[src/rtl/mat_ctrl_pkg.sv]
// Shared types and defaults for the matrix-multiplier sequencing controller.
package mat_ctrl_pkg;

    typedef enum logic [2:0] {
        StIdle,
        StLoadA,
        StPreload,
        StLoad,
        StCalc,
        StNextRow,
        StDrain,
        StDone
    } state_e;

    localparam int unsigned DefRows    = 28;
    localparam int unsigned DefCols    = 28;
    localparam int unsigned DefPreRows = 2;

    // Counter width able to hold values 0..n-1, never narrower than one bit.
    function automatic int unsigned cnt_width(input int unsigned n);
        return (n > 1) ? $clog2(n) : 1;
    endfunction

endpackage

[src/rtl/mat_seq_ctrl_if.sv]
// Host/datapath handshake bundle of the sequencing controller.
interface mat_seq_ctrl_if #(
    parameter int unsigned CNT_W = 5,
    parameter int unsigned SH_W  = 5
);
    logic             start_in;
    logic             keep_A;
    logic             abort;
    logic             stall;
    logic             load_A_done;
    logic             load_done;
    logic             pready;
    logic             busy;
    logic             load_A_en;
    logic             load_en;
    logic             ALU_en;
    logic             row_finish;
    logic             done;
    logic [CNT_W-1:0] row_count;
    logic [CNT_W-1:0] pass_count;
    logic [SH_W-1:0]  col_count;

    modport master (
        output start_in, keep_A, abort, stall, load_A_done, load_done,
        input  pready, busy, load_A_en, load_en, ALU_en, row_finish, done,
        input  row_count, pass_count, col_count
    );

    modport slave (
        input  start_in, keep_A, abort, stall, load_A_done, load_done,
        output pready, busy, load_A_en, load_en, ALU_en, row_finish, done,
        output row_count, pass_count, col_count
    );
endinterface

[src/rtl/mat_pass_counter.sv]
// Stall-aware shift-column counter and completed-pass counter.
module mat_pass_counter #(
    parameter int unsigned COLS  = 28,
    parameter int unsigned SH_W  = 5,
    parameter int unsigned CNT_W = 5
) (
    input  logic             clk,
    input  logic             rst,
    input  logic             en,
    input  logic             clr,
    output logic [SH_W-1:0]  col_count,
    output logic [CNT_W-1:0] pass_count,
    output logic             row_finish
);
    localparam logic [SH_W-1:0] ColLast = SH_W'(COLS - 1);

    logic [SH_W-1:0]  col_q, col_d;
    logic [CNT_W-1:0] pass_q, pass_d;

    assign row_finish = en && (col_q == ColLast);

    always_comb begin
        col_d  = col_q;
        pass_d = pass_q;
        if (clr) begin
            col_d  = '0;
            pass_d = '0;
        end else if (en) begin
            col_d = row_finish ? '0 : col_q + 1'b1;
            if (row_finish) begin
                pass_d = pass_q + 1'b1;
            end
        end
    end

    always_ff @(posedge clk or negedge rst) begin
        if (!rst) begin
            col_q  <= '0;
            pass_q <= '0;
        end else begin
            col_q  <= col_d;
            pass_q <= pass_d;
        end
    end

    assign col_count  = col_q;
    assign pass_count = pass_q;
endmodule

[src/rtl/mat_seq_ctrl.sv]
// Job sequencer: A load, row preload, per-row shift passes and drain of the operand pipeline.
module mat_seq_ctrl
    import mat_ctrl_pkg::*;
#(
    parameter int unsigned ROWS     = DefRows,
    parameter int unsigned COLS     = DefCols,
    parameter int unsigned PRE_ROWS = DefPreRows,
    parameter int unsigned CNT_W    = cnt_width(ROWS + 1),
    parameter int unsigned SH_W     = cnt_width(COLS)
) (
    input logic          clk,
    input logic          rst,
    mat_seq_ctrl_if.slave bus
);
    localparam logic [CNT_W-1:0] RowsC    = CNT_W'(ROWS);
    localparam logic [CNT_W-1:0] PreLast  = CNT_W'(PRE_ROWS - 1);
    localparam logic [CNT_W-1:0] PassLast = CNT_W'(ROWS - 1);

    state_e           state_q, state_d;
    logic [CNT_W-1:0] row_q, pass_count;
    logic [SH_W-1:0]  col_count;
    logic             alu_en, row_finish, clr, load_ok;

    assign alu_en  = (state_q inside {StCalc, StDrain}) && !bus.stall;
    // Counters clear on an accepted start, or on abort of a running job.
    assign clr     = (state_q == StIdle) ? bus.start_in : bus.abort;
    assign load_ok = bus.load_done && (state_q inside {StPreload, StLoad});

    mat_pass_counter #(
        .COLS  (COLS),
        .SH_W  (SH_W),
        .CNT_W (CNT_W)
    ) u_pass (
        .clk        (clk),
        .rst        (rst),
        .en         (alu_en),
        .clr        (clr),
        .col_count  (col_count),
        .pass_count (pass_count),
        .row_finish (row_finish)
    );

    always_ff @(posedge clk or negedge rst) begin
        if (!rst) begin
            state_q <= StIdle;
            row_q   <= '0;
        end else begin
            state_q <= state_d;
            if (clr) begin
                row_q <= '0;
            end else if (load_ok) begin
                row_q <= row_q + 1'b1;
            end
        end
    end

    always_comb begin
        state_d        = state_q;
        bus.pready     = 1'b0;
        bus.load_A_en  = 1'b0;
        bus.load_en    = 1'b0;
        bus.done       = 1'b0;
        unique case (state_q)
            StIdle: begin
                bus.pready = 1'b1;
                if (bus.start_in) state_d = bus.keep_A ? StPreload : StLoadA;
            end
            StLoadA: begin
                bus.pready    = 1'b1;
                bus.load_A_en = 1'b1;
                if (bus.load_A_done) state_d = StPreload;
            end
            StPreload: begin
                bus.pready  = 1'b1;
                bus.load_en = 1'b1;
                if (bus.load_done && row_q == PreLast) state_d = StCalc;
            end
            StLoad: begin
                bus.pready  = 1'b1;
                bus.load_en = 1'b1;
                if (bus.load_done) state_d = StCalc;
            end
            StCalc: begin
                if (row_finish) state_d = StNextRow;
            end
            StNextRow: begin
                // With a single-row pipeline every pass follows a load, so no drain is needed.
                if (row_q < RowsC)      state_d = StLoad;
                else if (PRE_ROWS == 1) state_d = StDone;
                else                    state_d = StDrain;
            end
            StDrain: begin
                if (row_finish && pass_count == PassLast) state_d = StDone;
            end
            StDone: begin
                bus.done = 1'b1;
                state_d  = StIdle;
            end
            default: state_d = StIdle;
        endcase
        if (bus.abort && state_q != StIdle) state_d = StIdle;
    end

    assign bus.busy       = (state_q != StIdle);
    assign bus.ALU_en     = alu_en;
    assign bus.row_finish = row_finish;
    assign bus.row_count  = row_q;
    assign bus.pass_count = pass_count;
    assign bus.col_count  = col_count;
endmodule

[src/flat_wrapper.sv]
// flat-port wrapper written by rule: the top's interface ports become plain ports
module mat_seq_ctrl_flat import mat_ctrl_pkg::*;
#(
    parameter int unsigned ROWS     = DefRows,
    parameter int unsigned COLS     = DefCols,
    parameter int unsigned PRE_ROWS = DefPreRows,
    parameter int unsigned CNT_W    = cnt_width(ROWS + 1),
    parameter int unsigned SH_W     = cnt_width(COLS)
)
  (clk, rst, bus_start_in, bus_keep_A, bus_abort, bus_stall, bus_load_A_done, bus_load_done, bus_pready, bus_busy, bus_load_A_en, bus_load_en, bus_ALU_en, bus_row_finish, bus_done, bus_row_count, bus_pass_count, bus_col_count);
  mat_seq_ctrl_if #(.CNT_W(CNT_W), .SH_W(SH_W)) bus_i ();
  input logic clk;
  input logic rst;
  input wire logic [$bits(bus_i.start_in)-1:0] bus_start_in;
  input wire logic [$bits(bus_i.keep_A)-1:0] bus_keep_A;
  input wire logic [$bits(bus_i.abort)-1:0] bus_abort;
  input wire logic [$bits(bus_i.stall)-1:0] bus_stall;
  input wire logic [$bits(bus_i.load_A_done)-1:0] bus_load_A_done;
  input wire logic [$bits(bus_i.load_done)-1:0] bus_load_done;
  output wire logic [$bits(bus_i.pready)-1:0] bus_pready;
  output wire logic [$bits(bus_i.busy)-1:0] bus_busy;
  output wire logic [$bits(bus_i.load_A_en)-1:0] bus_load_A_en;
  output wire logic [$bits(bus_i.load_en)-1:0] bus_load_en;
  output wire logic [$bits(bus_i.ALU_en)-1:0] bus_ALU_en;
  output wire logic [$bits(bus_i.row_finish)-1:0] bus_row_finish;
  output wire logic [$bits(bus_i.done)-1:0] bus_done;
  output wire logic [$bits(bus_i.row_count)-1:0] bus_row_count;
  output wire logic [$bits(bus_i.pass_count)-1:0] bus_pass_count;
  output wire logic [$bits(bus_i.col_count)-1:0] bus_col_count;
  assign bus_i.start_in = bus_start_in;
  assign bus_i.keep_A = bus_keep_A;
  assign bus_i.abort = bus_abort;
  assign bus_i.stall = bus_stall;
  assign bus_i.load_A_done = bus_load_A_done;
  assign bus_i.load_done = bus_load_done;
  assign bus_pready = bus_i.pready;
  assign bus_busy = bus_i.busy;
  assign bus_load_A_en = bus_i.load_A_en;
  assign bus_load_en = bus_i.load_en;
  assign bus_ALU_en = bus_i.ALU_en;
  assign bus_row_finish = bus_i.row_finish;
  assign bus_done = bus_i.done;
  assign bus_row_count = bus_i.row_count;
  assign bus_pass_count = bus_i.pass_count;
  assign bus_col_count = bus_i.col_count;
  mat_seq_ctrl #(.ROWS(ROWS), .COLS(COLS), .PRE_ROWS(PRE_ROWS), .CNT_W(CNT_W), .SH_W(SH_W)) u_core (.clk(clk), .rst(rst), .bus(bus_i));
endmodule
[config.mk]
export PLATFORM = asap7
export DESIGN_NAME = mat_seq_ctrl_flat
export DESIGN_NICKNAME = d
export VERILOG_FILES = /design/src/rtl/mat_ctrl_pkg.sv /design/src/rtl/mat_seq_ctrl_if.sv /design/src/rtl/mat_pass_counter.sv /design/src/rtl/mat_seq_ctrl.sv /design/src/flat_wrapper.sv
export SDC_FILE = /design/constraint.sdc
export NUM_CORES = 1
export LEC_CHECK = 0
export CAP_MARGIN = 20
export CELL_PAD_IN_SITES_DETAIL_PLACEMENT = 1
export CELL_PAD_IN_SITES_GLOBAL_PLACEMENT = 1
export CORE_UTILIZATION = 43
export CORNER = BC
export DETAILED_ROUTE_END_ITERATION = 8
export DONT_BUFFER_PORTS = 1
export PLACE_DENSITY = 0.82
export SLEW_MARGIN = 20
export SYNTH_ARGS = -nofsm -noshare
export SYNTH_HDL_FRONTEND = slang
export SYNTH_SLANG_ARGS = --single-unit
export TNS_END_PERCENT = 5
[constraint.sdc]
# times in ps, capacitances in fF
create_clock -name clk -period 222 [get_ports clk]
set_input_delay 22.2 -clock clk [delete_from_list [all_inputs] [get_ports clk]]
set_output_delay 22.2 -clock clk [all_outputs]
set_load 3 [all_outputs]
[asap7_excerpts/config.mk]
# Excerpt of asap7/config.mk
# A value set with ?= is a default, which the design's own settings replace.
export DONT_USE_CELLS          = *x1p*_ASAP7* *xp*_ASAP7*
export DONT_USE_CELLS          += SDF* ICG*
export PLACE_DENSITY ?= 0.60
export MIN_ROUTING_LAYER       ?= M2
export MIN_CLK_ROUTING_LAYER   ?= M4
export MAX_ROUTING_LAYER       ?= M7
[asap7_excerpts/tech.lef]
# Excerpt of asap7/lef/asap7_tech_1x_201209.lef
LAYER M1
  TYPE ROUTING ;
  DIRECTION VERTICAL ;
  PITCH 0.036 ;
  WIDTH 0.018 ;
END M1
LAYER M2
  TYPE ROUTING ;
  DIRECTION HORIZONTAL ;
  WIDTH 0.018 ;
  PITCH 0.045 0.036 ;
END M2
LAYER M3
  TYPE ROUTING ;
  DIRECTION VERTICAL ;
  PITCH 0.036 ;
  WIDTH 0.018 ;
END M3
LAYER M4
  TYPE ROUTING ;
  DIRECTION HORIZONTAL ;
  PITCH 0.048 ;
  WIDTH 0.024 ;
END M4
LAYER M5
  TYPE ROUTING ;
  DIRECTION VERTICAL ;
  PITCH 0.048 ;
  WIDTH 0.024 ;
END M5
LAYER M6
  TYPE ROUTING ;
  DIRECTION HORIZONTAL ;
  PITCH 0.064 ;
  WIDTH 0.032 ;
END M6
LAYER M7
  TYPE ROUTING ;
  DIRECTION VERTICAL ;
  PITCH 0.064 ;
  WIDTH 0.032 ;
  TYPE ROUTING ;
  DIRECTION VERTICAL ;
END M7
# Excerpt of asap7/lef/asap7sc7p5t_28_R_1x_220121a.lef
SITE asap7sc7p5t
  CLASS CORE ;
  SIZE 0.054 BY 0.270 ;
END asap7sc7p5t
[asap7_excerpts/setRC.tcl]
# Excerpt of asap7/setRC.tcl
# kohm/um and fF/um, for estimates until the routed wires are extracted.
set_layer_rc -layer M2 -resistance 4.62311E-02 -capacitance 1.84542E-01
set_layer_rc -layer M3 -resistance 3.63251E-02 -capacitance 1.53955E-01
set_layer_rc -layer M4 -resistance 2.03083E-02 -capacitance 1.89434E-01
set_layer_rc -layer M5 -resistance 1.93005E-02 -capacitance 1.71593E-01
set_layer_rc -layer M6 -resistance 1.18619E-02 -capacitance 1.76146E-01
set_layer_rc -layer M7 -resistance 1.25311E-02 -capacitance 1.47030E-01
set_wire_rc -signal -resistance 3.23151E-02 -capacitance 1.73323E-01
set_wire_rc -clock -resistance 5.13971E-02 -capacitance 1.44549E-01
[asap7_excerpts/cells.lib]
/* Parts of the Liberty data used for synthesis and timing (excerpt, values as in the source).
   Cells: for some kinds of gate, the type with the most instances after synthesis. Some cells of
   the worst setup path after synthesis are included. Delay tables are given for some arcs of that
   path, cut to the rows and columns near its slews and loads. Units and nominal conditions, the
   same in each file, are given once. Other cells, attributes and tables are omitted. */
/* asap7/lib/NLDM/asap7sc7p5t_INVBUF_RVT_FF_nldm_220122.lib.gz */
library (asap7sc7p5t_INVBUF_RVT_FF_nldm_211120) {
  delay_model : table_lookup;
  capacitive_load_unit (1,ff);
  leakage_power_unit : "1pW";
  time_unit : "1ps";
  voltage_unit : "1V";
  nom_temperature : 0;
  nom_voltage : 0.77;
  operating_conditions (PVT_0P77V_0C) {
    process : 1;
    temperature : 0;
    voltage : 0.77;
  }
  cell (INVx1_ASAP7_75t_R) {
    area : 0.04374;
    leakage_power () {
      value : 32.6162;
    }
    pin (Y) {
      direction : output;
      function : "!A";
    }
    pin (A) {
      direction : input;
      capacitance : 0.683716;
    }
  }
}
/* asap7/lib/NLDM/asap7sc7p5t_SIMPLE_RVT_FF_nldm_211120.lib.gz */
library (asap7sc7p5t_SIMPLE_RVT_FF_nldm_250407) {
  lu_table_template (delay_template_7x7) {
    variable_1 : input_net_transition;
    variable_2 : total_output_net_capacitance;
  }
  cell (AND2x4_ASAP7_75t_R) {
    area : 0.1458;
    pin (Y) {
      direction : output;
      function : "(A * B)";
      timing () {
        related_pin : "B";
        timing_sense : positive_unate;
        timing_type : combinational;
        cell_rise (delay_template_7x7) {
          index_1 ("10, 20");
          index_2 ("2.88, 5.76");
          values ( \
            "15.5063, 17.9984", \
            "18.0845, 20.5913" \
          );
        }
      }
    }
    pin (A) {
      direction : input;
      capacitance : 1.12829;
    }
    pin (B) {
      direction : input;
      capacitance : 1.0873;
    }
  }
  cell (AND3x1_ASAP7_75t_R) {
    area : 0.08748;
    cell_leakage_power : 64.4823;
    leakage_power () {
      value : 64.4823;
    }
    pin (Y) {
      direction : output;
      function : "(A * B * C)";
    }
    pin (A) {
      direction : input;
      capacitance : 0.653322;
    }
    pin (B) {
      direction : input;
      capacitance : 0.612447;
    }
    pin (C) {
      direction : input;
      capacitance : 0.645417;
    }
  }
  cell (OR4x1_ASAP7_75t_R) {
    area : 0.10206;
    pin (Y) {
      direction : output;
      function : "(A) + (B) + (C) + (D)";
      timing () {
        related_pin : "A";
        timing_sense : positive_unate;
        timing_type : combinational;
        cell_fall (delay_template_7x7) {
          index_1 ("10, 20, 40, 80");
          index_2 ("0.72, 1.44, 2.88");
          values ( \
            "22.7491, 25.6279, 30.3266", \
            "25.4538, 28.3186, 33.0125", \
            "30.3312, 33.297, 38.0753", \
            "37.6556, 40.5978, 45.3613" \
          );
        }
      }
    }
    pin (A) {
      direction : input;
      capacitance : 0.65693;
    }
    pin (B) {
      direction : input;
      capacitance : 0.613645;
    }
    pin (C) {
      direction : input;
      capacitance : 0.612334;
    }
    pin (D) {
      direction : input;
      capacitance : 0.630443;
    }
  }
  cell (OR5x1_ASAP7_75t_R) {
    area : 0.11664;
    pin (Y) {
      direction : output;
      function : "(A) + (B) + (C) + (D) + (E)";
      timing () {
        related_pin : "E";
        timing_sense : positive_unate;
        timing_type : combinational;
        cell_fall (delay_template_7x7) {
          index_1 ("20, 40, 80");
          index_2 ("1.44, 2.88");
          values ( \
            "36.968, 42.1233", \
            "39.3605, 44.5211", \
            "42.4702, 47.7857" \
          );
        }
      }
    }
    pin (A) {
      direction : input;
      capacitance : 0.56734;
    }
    pin (B) {
      direction : input;
      capacitance : 0.522478;
    }
    pin (C) {
      direction : input;
      capacitance : 0.520474;
    }
    pin (D) {
      direction : input;
      capacitance : 0.52088;
    }
    pin (E) {
      direction : input;
      capacitance : 0.561649;
    }
  }
  cell (OR5x2_ASAP7_75t_R) {
    area : 0.13122;
    pin (Y) {
      direction : output;
      function : "(A) + (B) + (C) + (D) + (E)";
      timing () {
        related_pin : "E";
        timing_sense : positive_unate;
        timing_type : combinational;
        cell_fall (delay_template_7x7) {
          index_1 ("5, 10, 20");
          index_2 ("1.44, 2.88, 5.76, 11.52");
          values ( \
            "38.7573, 42.3403, 48.0643, 57.3065", \
            "39.629, 43.2119, 48.9314, 58.1752", \
            "41.0687, 44.6497, 50.3752, 59.6173" \
          );
        }
      }
    }
    pin (A) {
      direction : input;
      capacitance : 0.567263;
    }
    pin (B) {
      direction : input;
      capacitance : 0.522543;
    }
    pin (C) {
      direction : input;
      capacitance : 0.520554;
    }
    pin (D) {
      direction : input;
      capacitance : 0.52043;
    }
    pin (E) {
      direction : input;
      capacitance : 0.562403;
    }
  }
  cell (XNOR2x1_ASAP7_75t_R) {
    area : 0.17496;
    pin (Y) {
      direction : output;
      function : "(A * B) + (!A * !B)";
      timing () {
        related_pin : "B";
        timing_sense : non_unate;
        timing_type : combinational;
        cell_rise (delay_template_7x7) {
          index_1 ("10, 20, 40, 80");
          index_2 ("0.72, 1.44");
          values ( \
            "8.69749, 10.626", \
            "10.4827, 12.7339", \
            "13.1471, 15.8437", \
            "17.0647, 20.4156" \
          );
        }
      }
    }
    pin (A) {
      direction : input;
      capacitance : 1.68122;
    }
    pin (B) {
      direction : input;
      capacitance : 1.69924;
    }
  }
}
/* asap7/lib/NLDM/asap7sc7p5t_SEQ_RVT_FF_nldm_220123.lib */
library (asap7sc7p5t_SEQ_RVT_FF_nldm_220123) {
  lu_table_template (delay_template_7x7) {
    variable_1 : input_net_transition;
    variable_2 : total_output_net_capacitance;
  }
  cell (DFFASRHQNx1_ASAP7_75t_R) {
    area : 0.37908;
    leakage_power () {
      value : 190.671;
    }
    pin (QN) {
      direction : output;
      function : "IQN";
      timing () {
        related_pin : "CLK";
        timing_sense : non_unate;
        timing_type : rising_edge;
        cell_fall (delay_template_7x7) {
          index_1 ("5, 10");
          index_2 ("2.88, 5.76, 11.52");
          values ( \
            "46.7566, 56.3899, 71.9257", \
            "48.2945, 57.9249, 73.4601" \
          );
        }
      }
    }
    pin (CLK) {
      direction : input;
      capacitance : 0.503152;
    }
    pin (D) {
      direction : input;
      capacitance : 0.623429;
    }
    pin (RESETN) {
      direction : input;
      capacitance : 0.802909;
    }
    pin (SETN) {
      direction : input;
      capacitance : 1.16446;
    }
    ff (IQN,IQNN) {
      clear : "!SETN";
      clocked_on : "CLK";
      next_state : "!D";
      preset : "!RESETN";
    }
  }
}
=== Word level (Yosys, flattened, before mapping) ===
Index checks and enable logic that the tools add are counted.

* Bits in registers: 18
* Output and inout port bits: 22
* Word-level logic and storage cells: 65
* Input port bits: 8

* Reduce and logical (&&, ||, !) cells: 18
* Eq/ne operators: 16
* Add/sub/neg operators: 3
* Multiplexer cells: 23
* $lt $le $gt $ge: 1

{| class="wikitable"
|+ Operators by type and width
! operator !! count
|-
| 5-bit 2-to-1 mux || 8
|-
| 3-bit 2-to-1 mux || 8
|-
| 3-bit one-hot mux with 8 select lines || 1
|-
| 5-bit by 1-bit adder with 5-bit output, second input constant || 3
|-
| 3-bit equality test, second input constant || 4
|-
| 3-bit inequality test, second input constant || 4
|-
| 5-bit equality test, second input constant || 2
|-
| 2-bit nonzero test || 5
|-
| 3-bit by 2-bit equality test with 1-bit output, second input constant || 2
|-
| 1-bit logical AND || 6
|-
| 3-bit by 2-bit inequality test with 1-bit output, second input constant || 2
|-
| 6-bit AND reduction || 1
|-
| 5-bit by 1-bit equality test with 1-bit output, second input constant || 1
|-
| 5-bit < comparator, second input constant || 1
|-
| 1-bit 2-to-1 mux || 5
|-
| 4-bit OR reduction || 1
|-
| 3-bit by 1-bit equality test with 1-bit output, second input constant || 1
|-
| 3-bit zero test || 1
|-
| 3-bit nonzero test || 1
|-
| 2-bit 2-to-1 mux || 1
|-
| 2-bit AND reduction || 1
|-
| 2-bit OR reduction || 1
|-
| 1-bit zero test || 1
|}

=== Logic depth before layout (Yosys ltp) ===
* Depth in word-level cells: 8
* Mapped depth: 6
* Depth with buffers taken out: 6

=== By module ===
A second synthesis with hierarchy kept.

* Cell total of the unflattened synthesis: 136
* Area, all modules: 17.846 sq um

{| class="wikitable"
|+ By module, submodules not included
! module !! instances !! cells each !! area an instance (sq um) !! sequential area each (sq um)
|-
| mat_seq_ctrl || 1 || 78 || 9.798 || 3.033
|-
| mat_pass_counter || 1 || 58 || 8.048 || 3.791
|}

=== Least setup slack after synthesis ===
OpenSTA, ideal clock, no wires.

* Path type: register to register
* From: register u_core.u_pass.col_q[0] (netlist: u_core.u_pass.col_count[0])
* To: register u_core.u_pass.pass_q[4] (netlist: u_core.u_pass.pass_count[4])
* Buffers on the path: 0
* Data required time: 207.4 ps
* Period minus slack after synthesis: 209.2 ps
* Stages on the path, launching flop included: 6
* Path slack: 12.8 ps
* Arrival time: 194.7 ps
* Setup time: 14.6 ps
* Cells stage by stage: DFFASRHQNx1 > OR4x1 > OR5x2 > OR5x1 > XNOR2x1 > AND2x4

* Cells in the longest elaborated chain, start to end: 4

{| class="wikitable"
|+ RTL lines
! element !! line !! RTL
|-
| start: declaration || mat_pass_counter.sv:17 || <nowiki>logic [SH_W-1:0] col_q, col_d;</nowiki>
|-
| start signal: assignment || mat_pass_counter.sv:41 || <nowiki>col_q <= col_d;</nowiki>
|-
| 5-bit equality test || mat_pass_counter.sv:20 || <nowiki>assign row_finish = en && (col_q == ColLast);</nowiki>
|-
| 1-bit logical AND || mat_pass_counter.sv:20 ||
|-
| 2-bit nonzero test (no line) || n/a ||
|-
| 2-bit AND reduction (no line) || n/a ||
|-
| end signal: assignment || mat_pass_counter.sv:42 || <nowiki>pass_q <= pass_d;</nowiki>
|-
| end: declaration || mat_pass_counter.sv:18 || <nowiki>logic [CNT_W-1:0] pass_q, pass_d;</nowiki>
|}

Every way passes these cells.
A chain may end at the register's enable or synchronous reset.

=== Worst setup path after layout ===
* From: register u_core.u_pass.col_q[3] (netlist: u_core.u_pass.col_count[3])
* To: output bus_row_finish

* Cells in the longest elaborated chain, start to end: 2

{| class="wikitable"
|+ RTL lines
! element !! line !! RTL
|-
| 5-bit equality test || mat_pass_counter.sv:20 ||
|-
| 1-bit logical AND || mat_pass_counter.sv:20 ||
|-
| end: declaration || flat_wrapper.sv:25 || <nowiki>output wire logic [$bits(bus_i.row_finish)-1:0] bus_row_finish;</nowiki>
|}

Every way passes these cells.

=== The excerpt's cells in the synthesized netlist ===
{| class="wikitable"
|+ Instances and area
! cell !! count !! total area (sq um)
|-
| INVx1 || 26 || 1.137
|-
| DFFASRHQNx1 || 18 || 6.823
|-
| AND3x1 || 16 || 1.400
|-
| OR4x1 || 3 || 0.306
|-
| OR5x1 || 2 || 0.233
|-
| XNOR2x1 || 1 || 0.175
|-
| AND2x4 || 1 || 0.146
|-
| OR5x2 || 1 || 0.131
|-
| other types (20) || 68 || 6.765
|-
| all cells || 136 || 17.117
|}

=== Worst setup path after synthesis, arc by arc ===
OpenSTA, ideal clock, no wires.

* Path type: register to register
* Clock arrival at the launching flip-flop: 0.0 ps

{| class="wikitable"
|+ Arcs
! cell !! arc !! transitions !! input transition (ps) !! fanout !! output load (fF) !! arc delay (ps)
|-
| DFFASRHQNx1 || CLK -> QN || rise -> fall || 0.0 || 6 || 4.78 || 51.6
|-
| OR4x1 || A -> Y || fall -> fall || 35.9 || 1 || 0.56 || 28.7
|-
| OR5x2 || E -> Y || fall -> fall || 9.6 || 7 || 4.68 || 46.7
|-
| OR5x1 || E -> Y || fall -> fall || 22.9 || 2 || 2.33 || 40.5
|-
| XNOR2x1 || B -> Y || fall -> rise || 20.0 || 1 || 1.09 || 11.6
|-
| AND2x4 || B -> Y || rise -> rise || 17.9 || 1 || 0.62 || 15.6
|}

* Arrival time: 194.7 ps
* Data required time: 207.4 ps
* Path slack: 12.8 ps

==> results.yml <==
cts:
  post-cts-setup-buffer-count: 0
  cts_tree: "built"
  insertion_delay_ps: 34
  clockBufferDepth: 2
  clk_pin_slew_worst_paths_ps: 25
  clock_sinks: 18
  clock-root-buffer: "BUFx2"
  numCtsBuffers: 3
  h-tree-depth: 1
grt:
  grt_pass1_vias: 1374
  grt_overflow: 0
  grt_pass1_wl_um: 593
  track_usage: 0.0695
  grt_max_degree: 19
synth:
  yosysTopAreaCellShare: 0.399
  synth_compound_area_frac: 0.156
  yosys_warnings: 1
  synth_cells: 136
  ys_types: 28
  postSynthAreaPerCell_um2: 0.126
  async_reset_ff_frac: 1.00
  yosys.area_share.simple: 0.313
  synth_seq_area_share: 0.399
  synth.area.top_cells: "DFFASRHQNx1 (40%), AND3x1 (8.2%), INVx1 (6.6%)"
  syn_area_um2: 17.1
  yosys.area.top_type: "DFFASRHQNx1"
  synth_comb_area_leader: "simple AND/OR/NAND/NOR gates"
  synth.ff_latch_count: 18
  synthAdderAreaFrac: 0
  synth_xor_area_frac: 0.0477
  synthFlopType: "DFFASRHQNx1"
routing:
  wl_m4_um: 24
  drtIter0Drc: 36
  routed_via_density: 6.26
  drt-total-wl_um: 373
  route.m3.wl_um: 200
  dr.pass1.iters: 2
  drc_errors: 0
  wl_per_cell_um: 1.73
  via_count: 1346
  wirelength_m2_um: 129
  ant_nets: 0
floorplan:
  die_w_um: 8.31
  io_pins: 30
  dieHeight_um: 8.31
  fp.dieArea_um2: 69.0
  core_region_area_um2: 38.9
  core.rowCount: 23
  initial_core_util: 0.440
timing:
  period_needed_ps: 216
  relSlewSlack: 0.811
  hold_viol: 0
  rsz0062_at_grt: "no"
  tns_ps: 0
  fin_worst_skew_ps: 3.40
  slew_violations: 0
  worst_slew_pin_slew_ps: 60.3
  fin_crit_sh: 0.971
  setup_viol: 0
  fmax_ghz: 4.64
power:
  ir_worst_vdd_mv: 6.09
  p_leak_nw: 10.7
  powerDensity_nw_per_um2: 21500
place:
  globalplace.congestion: 0.478
  numPortBuffers: 0
  place_hpwl_um: 296
  post_dp_cell_area_um2: 20.0
setup_path:
  crit_path_end: "bus_row_finish"
  r2r-start: "u_core.u_pass.col_count[3]"
  endpoint_kind: "output port"
  reg2reg_depth: 5
  cp_data_required_time_ps: 200
  crit_fanout: 7
  rrSetupSlack_ps: 16
  crit_path_start: "u_core.u_pass.col_count[3]"
  worst-setup-path-type: "reg2out"
  critPathLaunchType: "flop"
  crit_arrival_ps: 193
  reg2reg_to: "u_core.u_pass.pass_count[4]"
finish:
  layout_commonest_cell: "INVx1"
  mostFrequentLayoutCells: "INVx1 (26), DFFASRHQNx1 (18), TIEHIx1 (18)"
  syn_to_final_growth_pct: 20.6
  diodes: 0
  drive_above_1_share: 0.290
  nets: 178
  design_area_um2: 20.6
hold_path:
  hold_class: "in2async"
outcome:
  outcome: "completed"
job:
  cap_violations: 0
cell usage after synthesis (all sizes together), types with 4 or more instances:
master     instances
NAND2              5
NOR2               6
OR3                6
AND3              16
XNOR2              5
AND2               8
AO21              12
OR4                4
INV               27
OA21               9
DFFASRHQN         18
flip-flops by register name, indices dropped and copies added, names as in the netlist:
| name | flops |
|---|---|
| u_core.u_pass.pass_count | 5 |
| u_core.bus.row_count | 5 |
| u_core.u_pass.col_count | 5 |
| u_core.state_q | 3 |
per-stage QoR:
step | utilization | std cells | worst slack [ps] | total power, mW | hold WS (ps)
after global placement | 0.515 | 208 | 20.4 | 0.363 | 5.75
final | 0.531 | 215 | 6.45 | 0.445 | 3.44
after floorplan | - | 153 | 12.8 | 0.319 | 5.30
after detailed placement | 0.515 | 208 | 16.8 | 0.367 | 5.71
after CTS | 0.531 | 215 | 5.29 | 0.447 | 3.04
after global routing | 0.531 | 215 | 1.12 | 0.460 | 3.69
critical path, stage by stage, from the launching register on:
cell,delay [ps]
DFFASRHQNx1,49
OR4x1,28
OR5x2,46
INVx1,15
BUFx3,18
cell families after synthesis:
group                     after synthesis
and+or+nand+nor                        56
buffers and inverters                  30
AOI/OAI and AO/OA                      26
DFF                                    18
xor gates and xnor gates                5
other                                   1
final cells by class:
type	instances	area (um^2)
tie cells	18	0.787
multi-input cells	87	8.84
flip-flops and latches	18	6.82
well taps	46	1.34
fillers	296	18.3
clock buffers	4	0.394
repair buffers	15	1.27
inverters	27	1.20
routing by layer:
layer / up-vias / part of all wire / track usage
M4: 23 / 0.064 / 0.0207
M5: 0 / 0.051 / 0.0282
M2: 754 / 0.35 / 0.136
M6: 0 / 0 / 0
M7: - / 0 / 0
M1: 505 / - / -
M3: 64 / 0.54 / 0.153
what timing repair did:
| action | in CTS | in global routing |
|---|---|---|
| gates resized for setup | 0 | 0 |
| setup endpoints to repair | 0 | 1 |
| hold buffers | 3 | 0 |
| hold endpoints to repair | 20 | 0 |
how the worst min path moves through the flow:
stage / from / end / slack, ps / depth (start not counted)
2_1_floorplan: rst / u_core.bus.row_count[0] / 5 / 0
3_3_place_gp: rst / u_core.u_pass.col_count[2] / 6 / 0
3_5_place_dp: rst / u_core.u_pass.col_count[1] / 6 / 0
4_1_cts: rst / u_core.u_pass.col_count[2] / 3 / 2
5_1_grt: rst / u_core.u_pass.col_count[0] / 4 / 2
6_report: rst / u_core.u_pass.col_count[0] / 3 / 2
report_power, final:
part	switching, mW	internal [mW]
logic	0.134	0.117
registers	0.0195	0.0959
clock network	0.0400	0.0385
No activity file was read; power rests on OpenSTA's default activity.
